File: src/rtl/user_input_irq_ctrl.sv
// Debounced key/switch event capture with a masked level interrupt, exposed as an Avalon-MM slave.
// Keys are active-low and raise events only on press; switches raise events on both edges.
module user_input_irq_ctrl #(
   parameter int DEBOUNCE_CYCLES = 500000,
   parameter int CNT_W           = 19
) (
   input  logic        clk_clk,
   input  logic        reset_reset_n,
   input  logic [1:0]  avs_address,
   input  logic        avs_read,
   output logic [31:0] avs_readdata,
   input  logic        avs_write,
   input  logic [31:0] avs_writedata,
   input  logic [3:0]  user_input_keys,
   input  logic [3:0]  user_input_switches,
   output logic        irq
);

   localparam logic [7:0]       IN_RST    = 8'h0F;
   localparam logic [CNT_W-1:0] DB_LAST   = CNT_W'(DEBOUNCE_CYCLES - 1);
   localparam logic [CNT_W-1:0] ARM_LAST  = CNT_W'(DEBOUNCE_CYCLES + 2);
   localparam logic [1:0]       ADDR_DATA = 2'd0;
   localparam logic [1:0]       ADDR_MASK = 2'd1;
   localparam logic [1:0]       ADDR_EDGE = 2'd2;
   localparam logic [1:0]       ADDR_CNT  = 2'd3;

   logic [7:0]            in_s;
   logic [7:0]            sync1_q, sync2_q;
   logic [7:0]            stable_q, stable_d;
   logic [7:0][CNT_W-1:0] cnt_q, cnt_d;
   logic [7:0]            ev_s;
   logic                  armed_q, armed_d;
   logic [CNT_W-1:0]      start_q, start_d;
   logic [7:0]            mask_q, mask_d;
   logic [7:0]            edge_q, edge_d;
   logic [7:0]            clr_s;
   logic                  cnt_clr_s;
   logic [15:0]           evcnt_q, evcnt_d;
   logic [31:0]           rdata_q, rdata_d;
   logic                  irq_q, irq_d;
   logic                  unused_s;

   assign in_s         = {user_input_switches, user_input_keys};
   assign avs_readdata = rdata_q;
   assign irq          = irq_q;
   assign unused_s     = ^avs_writedata[31:8];

   // Startup hold-off: stable tracks the pads until the counter has run out once.
   always_comb begin
      armed_d = armed_q;
      start_d = start_q;
      if (!armed_q) begin
         if (start_q == ARM_LAST) begin
            armed_d = 1'b1;
         end else begin
            start_d = start_q + CNT_W'(1);
         end
      end else begin
         start_d = start_q;
      end
   end

   // Per-bit debounce; an event is qualified at the moment stable takes the new value.
   always_comb begin
      stable_d = stable_q;
      cnt_d    = cnt_q;
      ev_s     = 8'h00;
      if (!armed_q) begin
         stable_d = sync2_q;
         cnt_d    = '0;
      end else begin
         for (int i = 0; i < 8; i++) begin
            if (sync2_q[i] == stable_q[i]) begin
               cnt_d[i] = '0;
            end else if (cnt_q[i] == DB_LAST) begin
               stable_d[i] = sync2_q[i];
               cnt_d[i]    = '0;
               ev_s[i]     = (i >= 4) ? 1'b1 : ~sync2_q[i];
            end else begin
               cnt_d[i] = cnt_q[i] + CNT_W'(1);
            end
         end
      end
   end

   // Register file next state; set beats W1C clear, and an event beats a count clear.
   always_comb begin
      clr_s     = (avs_write && (avs_address == ADDR_EDGE)) ? avs_writedata[7:0] : 8'h00;
      cnt_clr_s = avs_write && (avs_address == ADDR_CNT);
      edge_d    = (edge_q & ~clr_s) | ev_s;
      mask_d    = (avs_write && (avs_address == ADDR_MASK)) ? avs_writedata[7:0] : mask_q;
      irq_d     = |(edge_q & mask_q);
      if (|ev_s) begin
         if (cnt_clr_s) begin
            evcnt_d = 16'd1;
         end else if (evcnt_q == 16'hFFFF) begin
            evcnt_d = evcnt_q;
         end else begin
            evcnt_d = evcnt_q + 16'd1;
         end
      end else if (cnt_clr_s) begin
         evcnt_d = 16'd0;
      end else begin
         evcnt_d = evcnt_q;
      end
      rdata_d = rdata_q;
      if (avs_read) begin
         case (avs_address)
            ADDR_DATA: rdata_d = {24'd0, stable_q};
            ADDR_MASK: rdata_d = {24'd0, mask_q};
            ADDR_EDGE: rdata_d = {24'd0, edge_q};
            ADDR_CNT:  rdata_d = {16'd0, evcnt_q};
            default:   rdata_d = 32'd0;
         endcase
      end else begin
         rdata_d = rdata_q;
      end
   end

   // State registers.
   always_ff @(posedge clk_clk or negedge reset_reset_n) begin
      if (!reset_reset_n) begin
         sync1_q  <= IN_RST;
         sync2_q  <= IN_RST;
         stable_q <= IN_RST;
         cnt_q    <= '0;
         armed_q  <= 1'b0;
         start_q  <= '0;
         mask_q   <= 8'h00;
         edge_q   <= 8'h00;
         evcnt_q  <= 16'd0;
         rdata_q  <= 32'd0;
         irq_q    <= 1'b0;
      end else begin
         sync1_q  <= in_s;
         sync2_q  <= sync1_q;
         stable_q <= stable_d;
         cnt_q    <= cnt_d;
         armed_q  <= armed_d;
         start_q  <= start_d;
         mask_q   <= mask_d;
         edge_q   <= edge_d;
         evcnt_q  <= evcnt_d;
         rdata_q  <= rdata_d;
         irq_q    <= irq_d;
      end
   end

endmodule

File: config.mk
export PLATFORM = asap7
export DESIGN_NAME = user_input_irq_ctrl
export DESIGN_NICKNAME = d
export VERILOG_FILES = /design/src/rtl/user_input_irq_ctrl.sv
export SDC_FILE = /design/constraint.sdc
export NUM_CORES = 1
export LEC_CHECK = 0
export ABC_CLOCK_PERIOD_IN_PS = 1200
export BUFFER_PORTS_ARGS = -buffer_cell BUFx4_ASAP7_75t_R
export CAP_MARGIN = 15
export CELL_PAD_IN_SITES_DETAIL_PLACEMENT = 0
export CELL_PAD_IN_SITES_GLOBAL_PLACEMENT = 1
export CORE_MARGIN = 2
export CORE_UTILIZATION = 56
export CORNER = WC
export CTS_BUF_LIST = BUFx8_ASAP7_75t_R
export DETAILED_ROUTE_END_ITERATION = 12
export PLACE_DENSITY_LB_ADDON = 0.1
export SYNTH_ARGS = -nofsm -noshare
export SYNTH_HDL_FRONTEND = slang
export SYNTH_SLANG_ARGS = --single-unit
File: constraint.sdc
# times in ps, capacitances in fF
create_clock -name clk_clk -period 1200 [get_ports clk_clk]
set_clock_uncertainty 5 [all_clocks]
set_input_delay 120 -clock clk_clk [delete_from_list [all_inputs] [get_ports clk_clk]]
set_output_delay 120 -clock clk_clk [all_outputs]
set_load 0.5 [all_outputs]
==> results of run 1 <==
[where the power goes]
| part | internal [uW] | switching [uW] | total (uW) |
|---|---|---|---|
| Clock | 85.3 | 65.2 | 151 |
| Combinational | 9.13 | 13.9 | 24.3 |
| Sequential | 116 | 2.80 | 119 |
| Total | 210 | 81.9 | 294 |
[per-stage QoR]
step	utilization	setup WS, ps	area [um^2]	power (uW)	instances
2_1_floorplan	-	570.2	187.2	137.0	1399
3_3_place_gp	0.6192	541.2	191.9	145.0	1524
3_5_place_dp	0.6192	538.6	191.9	145.2	1524
4_1_cts	0.6430	533.7	199.3	295.3	1576
5_1_grt	0.6451	512.4	199.9	305.3	1585
6_report	0.6451	532.7	199.9	293.8	1585
[critical path, stage by stage (launching register included)]
cell,delay [ps]
DFFASRHQNx1_ASAP7_75t_R,122
OR5x1_ASAP7_75t_R,108
OR5x1_ASAP7_75t_R,102
OR5x1_ASAP7_75t_R,101
OR3x1_ASAP7_75t_R,69
OR4x1_ASAP7_75t_R,75
XNOR2x1_ASAP7_75t_R,21
AND2x2_ASAP7_75t_R,32
[layer usage]
metal | up-vias | track usage | part of all wire
M4 | 67 | 0.01525 | 0.084
M3 | 574 | 0.1534 | 0.50
M2 | 6491 | 0.1913 | 0.40
M5 | 0 | 0.01206 | 0.019
M6 | 0 | 0 | 0
M7 | - | 0 | 0
M1 | 4248 | - | -
[layout make-up]
cell class | instances | area (um^2) | area share
Tap cell | 130 | 3.791 | 0.01896
Clock inverter | 14 | 0.7144 | 0.003574
Tie cell | 261 | 11.42 | 0.05710
Timing Repair Buffer | 51 | 5.016 | 0.02509
Multi-Input combinational cell | 746 | 75.09 | 0.3756
Sequential cell | 245 | 92.87 | 0.4646
Clock buffer | 38 | 6.648 | 0.03326
Inverter | 100 | 4.374 | 0.02188
[what timing repair did]
action                                 in CTS  in global routing
endpoints found under the hold margin       0                 11
setup endpoints to repair                   0                  0
hold buffers                                0                  9
[Yosys cell counts, types with 4 or more instances]
cell type                instances
DFFASRHQNx1_ASAP7_75t_R        245
AND3x1_ASAP7_75t_R             146
INVx1_ASAP7_75t_R              100
NAND2x1_ASAP7_75t_R            100
OR3x1_ASAP7_75t_R               58
AND2x2_ASAP7_75t_R              57
BUFx2_ASAP7_75t_R               47
AND4x1_ASAP7_75t_R              45
AO21x1_ASAP7_75t_R              45
OR2x2_ASAP7_75t_R               43
OAI21x1_ASAP7_75t_R             40
NOR2x1_ASAP7_75t_R              36
XOR2x2_ASAP7_75t_R              35
OR4x1_ASAP7_75t_R               27
OR5x1_ASAP7_75t_R               21
XNOR2x2_ASAP7_75t_R             19
OA21x2_ASAP7_75t_R              18
AND5x1_ASAP7_75t_R              12
AOI21x1_ASAP7_75t_R             11
OA222x2_ASAP7_75t_R              8
OA211x2_ASAP7_75t_R              5
OAI22x1_ASAP7_75t_R              4
XNOR2x1_ASAP7_75t_R              4
[state kept, by name, summed over array words and instances (netlist names)]
register	flops
edge_q	8
stable_q	8
start_q	19
mask_q	8
sync1_q	8
avs_readdata	16
cnt_q	152
irq	1
armed_q	1
evcnt_q	16
sync2_q	8
[logic make-up after synthesis]
family,synth area share
DFF,0.5281
xor gates and xnor gates,0.05323
buffers and inverters,0.04436
and+or+nand+nor,0.2853
other,0.0004975
AOI/OAI and AO/OA,0.08847
[final timing paths]
path                                              from           to  cells past startpoint
worst max-delay path                        cnt_q[114]   cnt_q[132]                      7
worst min-delay path                     reset_reset_n   cnt_q[111]                      2
worst max register to register              cnt_q[114]   cnt_q[132]                      7
worst min register to register              sync1_q[2]   sync2_q[2]                      1
max in group asynchronous                reset_reset_n  stable_q[2]                      3
min in group clk_clk            user_input_switches[1]   sync1_q[5]                      2
==> impl_results.rst, run 1 <==
.. list-table::
   :header-rows: 1

   * - Metric
     - Value
   * - Setup fix buffers added after clock tree synthesis
     - 0
   * - Number of detailed-routing iterations run before antenna repair
     - 4
   * - Type of origin of the critical path
     - register
   * - Fillers
     - 1713
   * - Number of DRC violations after detailed-routing iteration 0
     - 309
   * - CTS root buffer
     - BUFx8_ASAP7_75t_R
   * - Number of nets in the finished design
     - ~1500
   * - Count of max-cap constraint violations
     - 0
   * - Die height
     - 21.72 um
   * - Number of sinks on the clock net
     - 245
   * - Final weighted congestion in routability-driven placement
     - 0.5521
   * - Power density over cell area
     - 1470 nW/um^2
   * - Tightest Hold Check Type
     - in2async
   * - H-tree lvl count
     - 1
   * - Number of buffers inserted by port buffering
     - 38
   * - Share of async-settable or async-resettable flops after synthesis
     - 1.000
   * - Vias per cell
     - 7.180
   * - Gate Count Post-Synth
     - 1140
   * - Worst R2R Setup Slack
     - 533 ps
   * - Per-instance average area after synthesis
     - 0.1543 um^2
   * - Detailed placement HPWL
     - 2.121 mm
   * - Final Max Slew Viols
     - 0
   * - Post-cts repair resize count
     - 0
   * - Top-level I/O count
     - 79
   * - Global-route wire length before repair
     - 4.992 mm
   * - Via count
     - 11380
   * - M4 wirelength from detailed routing
     - 254 um
   * - Antenna Nets Post-Route
     - 0
   * - Endpoint type of the worst setup path
     - register
   * - Synth Flop Type
     - DFFASRHQNx1_ASAP7_75t_R
   * - Final critical-path share of the clock period
     - 0.5561
   * - Shortest clock period the worst path allows after layout
     - roughly 670 ps
   * - Clock slew at the register clock pins of the worst setup and hold paths
     - approximately 23 ps
   * - Leading post-synthesis cells by cell area
     - DFFASRHQNx1_ASAP7_75t_R 53%, AND3x1_ASAP7_75t_R 7.3%, NAND2x1_ASAP7_75t_R 5.0%
   * - Insertion delay of the later-clocked pin in the worst-skew pair
     - between 100 and 150 ps
   * - Maximum buffer depth of the clock tree
     - 3
   * - DIE AREA
     - 471.8 um^2
   * - Total Wirelength
     - 3.017 mm
   * - Maximum net fanout on the critical path
     - 6
   * - Area of the mapped netlist
     - 175.8 um^2
   * - Setup repair after global routing missed its margin
     - no
   * - Clock tree from TritonCTS
     - built
   * - Sequential element share of the synthesized area
     - 0.5281
   * - Share of post-route cells with drive strength above 1
     - 0.1918
   * - Total of flip-flops plus latches after synthesis
     - 245
   * - Hold violation total from the final report
     - 0
   * - Maximum operating frequency
     - 1499 MHz
   * - Final total negative setup slack
     - 0 ps
   * - Die width
     - about 22 um
   * - Required time reported for the critical path endpoint
     - 1285 ps
   * - Core area
     - 309.9 um^2
   * - Final routed DRC violation total
     - 0
   * - Class of the most critical setup path
     - reg2reg
   * - CTS Buf Count
     - 30
   * - M2 Wirelength
     - 1.200 mm
   * - Worst Max-Slew Pin Slew
     - 275.5 ps
   * - Worst Path Arrival
     - between 700 and 800 ps
   * - Routed wire length on M3
     - ~1.5 mm
   * - Wire per inst
     - between 1.5 and 2 um
   * - Effective utilization at floorplan
     - 0.5674
   * - Cell variety after synth
     - 31
   * - Area overhead of the layout relative to synthesis
     - 13.69%
   * - Total congestion overflow
     - 0
   * - Static power due to leakage
     - ~1.9 uW
   * - Max-Slew Margin vs Limit
     - 0.1392
   * - Synthesis warning total
     - 1
   * - # diodes
     - 0
   * - Outcome
     - complete, no violations
   * - All-Layer GR Usage
     - 0.07626
   * - Vias in the first global route
     - 10210
   * - WHS
     - 23.73 ps
   * - Largest net degree at the start of global routing
     - 91
   * - Peak supply drop
     - ~670 uV
   * - Final count of negative-setup-slack endpoints
     - 0
   * - Cell accounting for the most synthesized area
     - DFFASRHQNx1_ASAP7_75t_R
   * - Commonest non-fill, non-tap cells in the layout
     - 245 x DFFASRHQNx1_ASAP7_75t_R, 245 x TIEHIx1_ASAP7_75t_R, 146 x AND3x1_ASAP7_75t_R
   * - Rows
     - 65
   * - Portion of synthesized cell area occupied by the leading cell type
     - 0.5281
Power figures use the tool's default switching activity.
==> run 2: changes to the inputs <==
--- a/config.mk
+++ b/config.mk
@@ -5,13 +5,13 @@
 export SDC_FILE = /design/constraint.sdc
 export NUM_CORES = 1
 export LEC_CHECK = 0
-export ABC_CLOCK_PERIOD_IN_PS = 1200
+export ABC_CLOCK_PERIOD_IN_PS = 670
 export BUFFER_PORTS_ARGS = -buffer_cell BUFx4_ASAP7_75t_R
 export CAP_MARGIN = 15
 export CELL_PAD_IN_SITES_DETAIL_PLACEMENT = 0
 export CELL_PAD_IN_SITES_GLOBAL_PLACEMENT = 1
 export CORE_MARGIN = 2
-export CORE_UTILIZATION = 56
+export CORE_UTILIZATION = 52
 export CORNER = WC
 export CTS_BUF_LIST = BUFx8_ASAP7_75t_R
 export DETAILED_ROUTE_END_ITERATION = 12
==> constraint.sdc (replaced) <==
# times in ps, capacitances in fF
create_clock -name clk_clk -period 670 [get_ports clk_clk]
set_clock_uncertainty 5 [all_clocks]
set_input_delay 67 -clock clk_clk [delete_from_list [all_inputs] [get_ports clk_clk]]
set_output_delay 67 -clock clk_clk [all_outputs]
set_load 0.5 [all_outputs]
==> run 2 against run 1 <==
Net effect: global-route usage is 0.20 points lower; cell count is 3.5% higher; clock-buffer cell count is 2 higher; clock power is 84% higher; critical path type unchanged; largest cell class unchanged.
==> impl_results.rst, run 2 (synthesized netlist as in run 1, its figures left out) <==
.. list-table::
   :header-rows: 1

   * - Metric
     - Value
   * - Setup fix buffers added after clock tree synthesis
     - 0 (unchanged)
   * - Area occupied by registers
     - 92.87 um^2 (unchanged)
   * - All-Layer GR Usage
     - 0.07429 (was 0.07626)
   * - Die width
     - 22.39 um (was 21.72 um)
   * - Effective utilization at floorplan
     - 0.5310 (was 0.5674)
   * - Insertion delay of the later-clocked pin in the worst-skew pair
     - 124 ps (was 120 ps)
   * - Peak supply drop
     - 1472 uV (was 668.5 uV)
   * - Maximum operating frequency
     - 1618 MHz (was 1499 MHz)
   * - Leading registers by flop count
     - cnt_q x152, start_q x19 (unchanged)
   * - Static power due to leakage
     - 1.991 uW (was 1.918 uW)
   * - Worst R2R Setup Slack
     - 52 ps (was 533 ps)
   * - Instance area at placement
     - 193.9 um^2 (was 191.9 um^2)
   * - Number of DRC violations after detailed-routing iteration 0
     - 243 (was 309)
   * - Area of the multi-input gates
     - 75.09 um^2 (unchanged)
   * - Shortest clock period the worst path allows after layout
     - 618.2 ps (was 667.3 ps)
   * - Critical-path top delay cell
     - DFFASRHQNx1_ASAP7_75t_R (unchanged)
   * - Total Wirelength
     - 3.097 mm (was 3.017 mm)
   * - Area overhead of the layout relative to synthesis
     - 16.08% (was 13.69%)
   * - Wire per inst
     - 1.888 um (was 1.903 um)
   * - Worst Path Arrival
     - 705 ps (was 753 ps)
   * - Total congestion overflow
     - 0 (unchanged)
   * - CTS Buf Count
     - 31 (was 30)
   * - Top-level I/O count
     - 79 (unchanged)
   * - Tightest Hold Check Type
     - in2async (unchanged)
   * - Maximum buffer depth of the clock tree
     - 3 (unchanged)
   * - Final Max Slew Viols
     - 0 (unchanged)
   * - Setup repair after global routing missed its margin
     - no (unchanged)
   * - Power density over cell area
     - 2621 nW/um^2 (was 1470 nW/um^2)
   * - Hold violation total from the final report
     - 0 (unchanged)
   * - Number of buffers inserted by port buffering
     - 38 (unchanged)
   * - Number of nets in the finished design
     - 1532 (was 1481)
   * - Class of the most critical setup path
     - reg2reg (unchanged)
   * - Final design instance area without fill
     - 204.1 um^2 (was 199.9 um^2)
   * - Commonest non-fill, non-tap cells in the layout
     - 245 x DFFASRHQNx1_ASAP7_75t_R, 245 x TIEHIx1_ASAP7_75t_R, 146 x AND3x1_ASAP7_75t_R (unchanged)
   * - Global-route wire length before repair
     - 5.099 mm (was 4.992 mm)
   * - Slowest stage delay, CP
     - 110 ps (was 122 ps)
   * - Depth of the worst register-to-register path
     - 7 (unchanged)
   * - Worst Max-Slew Pin Slew
     - 217.6 ps (was 275.5 ps)
   * - Via count
     - 11450 (was 11380)
   * - Clock tree from TritonCTS
     - built (unchanged)
   * - Die height
     - 22.39 um (was 21.72 um)
   * - Final critical-path share of the clock period
     - 0.9226 (was 0.5561)
   * - Largest net degree at the start of global routing
     - 64 (was 91)
   * - Number of detailed-routing iterations run before antenna repair
     - 4 (unchanged)
   * - Required time reported for the critical path endpoint
     - 756 ps (was 1285 ps)
   * - H-tree lvl count
     - 1 (unchanged)
   * - Final total negative setup slack
     - 0 ps (unchanged)
   * - CTS root buffer
     - BUFx8_ASAP7_75t_R (unchanged)
   * - Core area
     - 331.2 um^2 (was 309.9 um^2)
   * - # diodes
     - 0 (unchanged)
   * - Number of sinks on the clock net
     - 245 (unchanged)
   * - Vias per cell
     - 6.981 (was 7.180)
   * - Final count of negative-setup-slack endpoints
     - 0 (unchanged)
   * - List of cells traversed by the critical path
     - OR5x1, OR5x1, OR3x1, OR3x1, OR4x1, XNOR2x2, AND2x2 (was OR5x1, OR5x1, OR5x1, OR3x1, OR4x1, XNOR2x1, AND2x2)
   * - Max-Slew Margin vs Limit
     - 0.3199 (was 0.1392)
   * - Clock slew at the register clock pins of the worst setup and hold paths
     - 21 ps (was 23 ps)
   * - Reg-to-reg critical path startpoint
     - cnt_q[78] (was cnt_q[114])
   * - Register with the most flip-flops
     - cnt_q (unchanged)
   * - Antenna Nets Post-Route
     - 0 (unchanged)
   * - Vias in the first global route
     - 10430 (was 10210)
   * - Share of post-route cells with drive strength above 1
     - 0.2198 (was 0.1918)
   * - Final weighted congestion in routability-driven placement
     - 0.5547 (was 0.5521)
   * - Detailed placement HPWL
     - 2.205 mm (was 2.121 mm)
   * - Rows
     - 67 (was 65)
   * - Maximum net fanout on the critical path
     - 6 (unchanged)
   * - Final routed DRC violation total
     - 0 (unchanged)
   * - DIE AREA
     - 501.3 um^2 (was 471.8 um^2)
   * - Fillers
     - 1802 (was 1713)
   * - Quantity of hold-fixing buffers added after cts
     - 34 (was 0)
   * - Number of flip-flops in the largest register
     - 152 (unchanged)
   * - Count of max-cap constraint violations
     - 0 (unchanged)
   * - RR Endpoint
     - cnt_q[94] (was cnt_q[132])
   * - Endpoint type of the worst setup path
     - register (unchanged)
   * - Type of origin of the critical path
     - register (unchanged)
   * - Outcome
     - complete, no violations (unchanged)
## run 2: cell count changes in the layout (fill, tap and decap cells not counted), sizes merged
cell	delta
BUF	+52
INV	-1
## run 2: final cells by class
type / count / share of cell area
tie: 261 / 0.05593
clock inverter: 13 / 0.003214
timing repair buffer: 101 / 0.04314
sequential: 245 / 0.4550
multi-input combinational: 746 / 0.3679
clock buffer: 40 / 0.03429
tap: 134 / 0.01914
inverter: 100 / 0.02143
## run 2: power by group
part | switching [uW] | internal, uW | total (uW) | leakage, uW
clock | 117 | 160 | 278 | 0.139
combinational | 25.5 | 18.0 | 44.9 | 1.38
sequential | 4.91 | 207 | 212 | 0.470
## run 2: worst max-delay path by stage
stage                           from         end  slack, ps  cells after the start
final                      cnt_q[78]   cnt_q[94]         52                      7
after floorplan           cnt_q[114]  cnt_q[132]         40                      7
after detailed placement   cnt_q[40]   cnt_q[56]         61                      7
after global routing       cnt_q[78]   cnt_q[94]         41                      7
after global placement     cnt_q[78]   cnt_q[94]         63                      7
after CTS                  cnt_q[78]   cnt_q[94]         56                      7
## run 2: routing by layer
layer / track usage / up-vias / routed length, um
M4: 0.01610 / 84 / 248
M7: 0 / - / 0
M3: 0.1488 / 488 / 1530
M6: 0 / 0 / 0
M2: 0.1838 / 6529 / 1236
M5: 0.01401 / 0 / 82
M1: - / 4348 / -
## run 2: worst max-delay path: cells and delay by family, from the launching register on
kind	cells	cell delay [ps]
XOR/XNOR	1	47
flip-flops	1	110
AND/OR/NAND/NOR	6	423
## run 2: metrics by stage
| stage | worst slack [ps] | std cells | power [uW] | utilization | hold WS (ps) |
|---|---|---|---|---|---|
| 2_1_floorplan | 40.17 | 1399 | 243.9 | - | 19.16 |
| 3_3_place_gp | 63.36 | 1553 | 258.7 | 0.5855 | 63.19 |
| 3_5_place_dp | 61.24 | 1553 | 258.9 | 0.5855 | 62.96 |
| 4_1_cts | 55.75 | 1640 | 539.6 | 0.6164 | 4.740 |
| 5_1_grt | 41.28 | 1640 | 556.6 | 0.6164 | 1.673 |
| 6_report | 51.85 | 1640 | 534.9 | 0.6164 | 0.4260 |
==> run 3: changes to the inputs <==
--- a/config.mk
+++ b/config.mk
@@ -5,13 +5,13 @@
 export SDC_FILE = /design/constraint.sdc
 export NUM_CORES = 1
 export LEC_CHECK = 0
-export ABC_CLOCK_PERIOD_IN_PS = 670
+export ABC_CLOCK_PERIOD_IN_PS = 750
 export BUFFER_PORTS_ARGS = -buffer_cell BUFx4_ASAP7_75t_R
 export CAP_MARGIN = 15
 export CELL_PAD_IN_SITES_DETAIL_PLACEMENT = 0
 export CELL_PAD_IN_SITES_GLOBAL_PLACEMENT = 1
 export CORE_MARGIN = 2
-export CORE_UTILIZATION = 52
+export CORE_UTILIZATION = 56
 export CORNER = WC
 export CTS_BUF_LIST = BUFx8_ASAP7_75t_R
 export DETAILED_ROUTE_END_ITERATION = 12
==> constraint.sdc (replaced) <==
# times in ps, capacitances in fF
create_clock -name clk_clk -period 750 [get_ports clk_clk]
set_clock_uncertainty 5 [all_clocks]
set_input_delay 75 -clock clk_clk [delete_from_list [all_inputs] [get_ports clk_clk]]
set_output_delay 75 -clock clk_clk [all_outputs]
set_load 0.5 [all_outputs]
==> run 3 against run 2 <==
Net effect: sequential share of layout area increased by 0.74 points; sequential power decreased by 10%; hold slack improved by 14 ps; combinational power decreased by 11%; via count decreased by 0.97%; critical path type unchanged; total power decreased by 15%; register-to-register slack improved by 35 ps; critical path depth unchanged; global-route usage increased by 0.14 points; maximum frequency decreased by 6.8%; clock-buffer cell count decreased by 6; cell area decreased by 1.6%.
==> impl_results.rst, run 3 (synthesized netlist as in run 1, its figures left out) <==
.. list-table::
   :header-rows: 1

   * - Metric
     - Value
   * - Outcome
     - complete, no violations (unchanged)
   * - WHS
     - 14.20 ps (was 0.4260 ps)
   * - Maximum operating frequency
     - 1508 MHz (was 1618 MHz)
   * - Number of buffers inserted by port buffering
     - 38 (unchanged)
   * - Commonest non-fill, non-tap cells in the layout
     - 245 x DFFASRHQNx1_ASAP7_75t_R, 245 x TIEHIx1_ASAP7_75t_R, 146 x AND3x1_ASAP7_75t_R (unchanged)
   * - Static power due to leakage
     - 1.930 uW (was 1.991 uW)
   * - Endpoint type of the worst setup path
     - register (unchanged)
   * - Total Wirelength
     - 3.027 mm (was 3.097 mm)
   * - Total congestion overflow
     - 0 (unchanged)
   * - Number of nets in the finished design
     - 1502 (was 1532)
   * - Area overhead of the layout relative to synthesis
     - 14.23% (was 16.08%)
   * - Worst Path Arrival
     - 745 ps (was 705 ps)
   * - Vias per cell
     - 7.077 (was 6.981)
   * - Antenna Nets Post-Route
     - 0 (unchanged)
   * - Final routed DRC violation total
     - 0 (unchanged)
   * - Type of origin of the critical path
     - register (unchanged)
   * - Final weighted congestion in routability-driven placement
     - 0.5551 (was 0.5547)
   * - Number of DRC violations after detailed-routing iteration 0
     - 287 (was 243)
   * - Peak supply drop
     - 1047 uV (was 1472 uV)
   * - Setup repair after global routing missed its margin
     - no (unchanged)
   * - Wire per inst
     - 1.890 um (was 1.888 um)
   * - Largest net degree at the start of global routing
     - 69 (was 64)
   * - Clock slew at the register clock pins of the worst setup and hold paths
     - 22 ps (was 21 ps)
   * - Top-level I/O count
     - 79 (unchanged)
   * - Die height
     - 21.72 um (was 22.39 um)
   * - Final Max Slew Viols
     - 0 (unchanged)
   * - Worst Max-Slew Pin Slew
     - 221.7 ps (was 217.6 ps)
   * - Detailed placement HPWL
     - 2.122 mm (was 2.205 mm)
   * - Via count
     - 11340 (was 11450)
   * - H-tree lvl count
     - 1 (unchanged)
   * - # diodes
     - 0 (unchanged)
   * - Setup fix buffers added after clock tree synthesis
     - 0 (unchanged)
   * - Clock tree from TritonCTS
     - built (unchanged)
   * - Shortest clock period the worst path allows after layout
     - 663.0 ps (was 618.2 ps)
   * - CTS root buffer
     - BUFx8_ASAP7_75t_R (unchanged)
   * - Number of sinks on the clock net
     - 245 (unchanged)
   * - Number of detailed-routing iterations run before antenna repair
     - 4 (unchanged)
   * - Leading registers by flop count
     - cnt_q x152, start_q x19 (unchanged)
   * - Final count of negative-setup-slack endpoints
     - 0 (unchanged)
   * - Effective utilization at floorplan
     - 0.5674 (was 0.5310)
   * - All-Layer GR Usage
     - 0.07571 (was 0.07429)
   * - Final total negative setup slack
     - 0 ps (unchanged)
   * - DIE AREA
     - 471.8 um^2 (was 501.3 um^2)
   * - Core area
     - 309.9 um^2 (was 331.2 um^2)
   * - Final design instance area without fill
     - 200.9 um^2 (was 204.1 um^2)
   * - Cell Count Post-Placement
     - 1526 (was 1553)
   * - Final critical-path share of the clock period
     - 0.8840 (was 0.9226)
   * - Fillers
     - 1665 (was 1802)
   * - Vias in the first global route
     - 10150 (was 10430)
   * - Hold violation total from the final report
     - 0 (unchanged)
   * - Power density over cell area
     - 2255 nW/um^2 (was 2621 nW/um^2)
   * - Final standard cell count with taps included and fillers excluded
     - 1602 (was 1640)
   * - Register with the most flip-flops
     - cnt_q (unchanged)
   * - Insertion delay of the later-clocked pin in the worst-skew pair
     - 120 ps (was 124 ps)
   * - Quantity of hold-fixing buffers added after cts
     - 28 (was 34)
   * - Rows
     - 65 (was 67)
   * - Tightest Hold Check Type
     - in2reg (was in2async)
   * - Global-route wire length before repair
     - 4.963 mm (was 5.099 mm)
   * - CTS Buf Count
     - 30 (was 31)
   * - Count of max-cap constraint violations
     - 0 (unchanged)
   * - Maximum net fanout on the critical path
     - 6 (unchanged)
   * - Total Power Consumption
     - 453.0 uW (was 534.9 uW)
   * - Share of post-route cells with drive strength above 1
     - 0.1997 (was 0.2198)
   * - Required time reported for the critical path endpoint
     - 832 ps (was 756 ps)
   * - Class of the most critical setup path
     - reg2reg (unchanged)
   * - Maximum buffer depth of the clock tree
     - 3 (unchanged)
   * - Die width
     - 21.72 um (was 22.39 um)
   * - Max-Slew Margin vs Limit
     - 0.3071 (was 0.3199)
   * - Instance area at placement
     - 192.1 um^2 (was 193.9 um^2)
   * - Number of flip-flops in the largest register
     - 152 (unchanged)
## run 3: report_power, final
part	leakage [uW]	total, uW	internal [uW]	switching [uW]
Sequential	0.470	190	185	4.43
Combinational	1.34	39.9	15.8	22.8
Clock	0.118	223	122	101
## run 3: cell type report
class,count,area (um^2),area share
Sequential cell,245,92.87,0.4624
Clock inverter,14,0.6561,0.003266
Tap cell,130,3.791,0.01887
Multi-Input combinational cell,746,75.09,0.3738
Inverter,100,4.374,0.02178
Clock buffer,34,5.949,0.02961
Tie cell,261,11.42,0.05683
Timing Repair Buffer,72,6.721,0.03346
## run 3: layer usage
| metal | GRT usage | routed length (um) |
|---|---|---|
| M7 | 0 | 0 |
| M4 | 0.01557 | 221 |
| M3 | 0.1484 | 1483 |
| M5 | 0.01449 | 76 |
| M2 | 0.1919 | 1246 |
| M6 | 0 | 0 |
## run 3: path summary, 6_finish.rpt
path | start | end | slack [ps] | cells past startpoint
max in group asynchronous | reset_reset_n | sync2_q[0] | 518 | 5
hold / removal | user_input_keys[0] | sync1_q[0] | 14 | 3
hold reg to reg | sync1_q[6] | sync2_q[6] | 62 | 1
min in group asynchronous | reset_reset_n | cnt_q[93] | 18 | 4
setup reg to reg | cnt_q[114] | cnt_q[132] | 87 | 7
setup / recovery | cnt_q[114] | cnt_q[132] | 87 | 7
## run 3: critical path, stage by stage (launching register included)
cell	delay, ps
DFFASRHQNx1_ASAP7_75t_R	120
OR5x1_ASAP7_75t_R	107
OR5x1_ASAP7_75t_R	101
OR5x1_ASAP7_75t_R	100
OR3x1_ASAP7_75t_R	69
OR4x1_ASAP7_75t_R	74
XNOR2x1_ASAP7_75t_R	21
AND2x2_ASAP7_75t_R	31
## run 3: stage by stage
stage | setup WS (ps) | utilization
global placement | 95.60 | 0.6199
CTS | 89.45 | 0.6482
detailed placement | 92.59 | 0.6199
global route | 70.09 | 0.6482
floorplan | 120.2 | -
finish | 86.98 | 0.6482
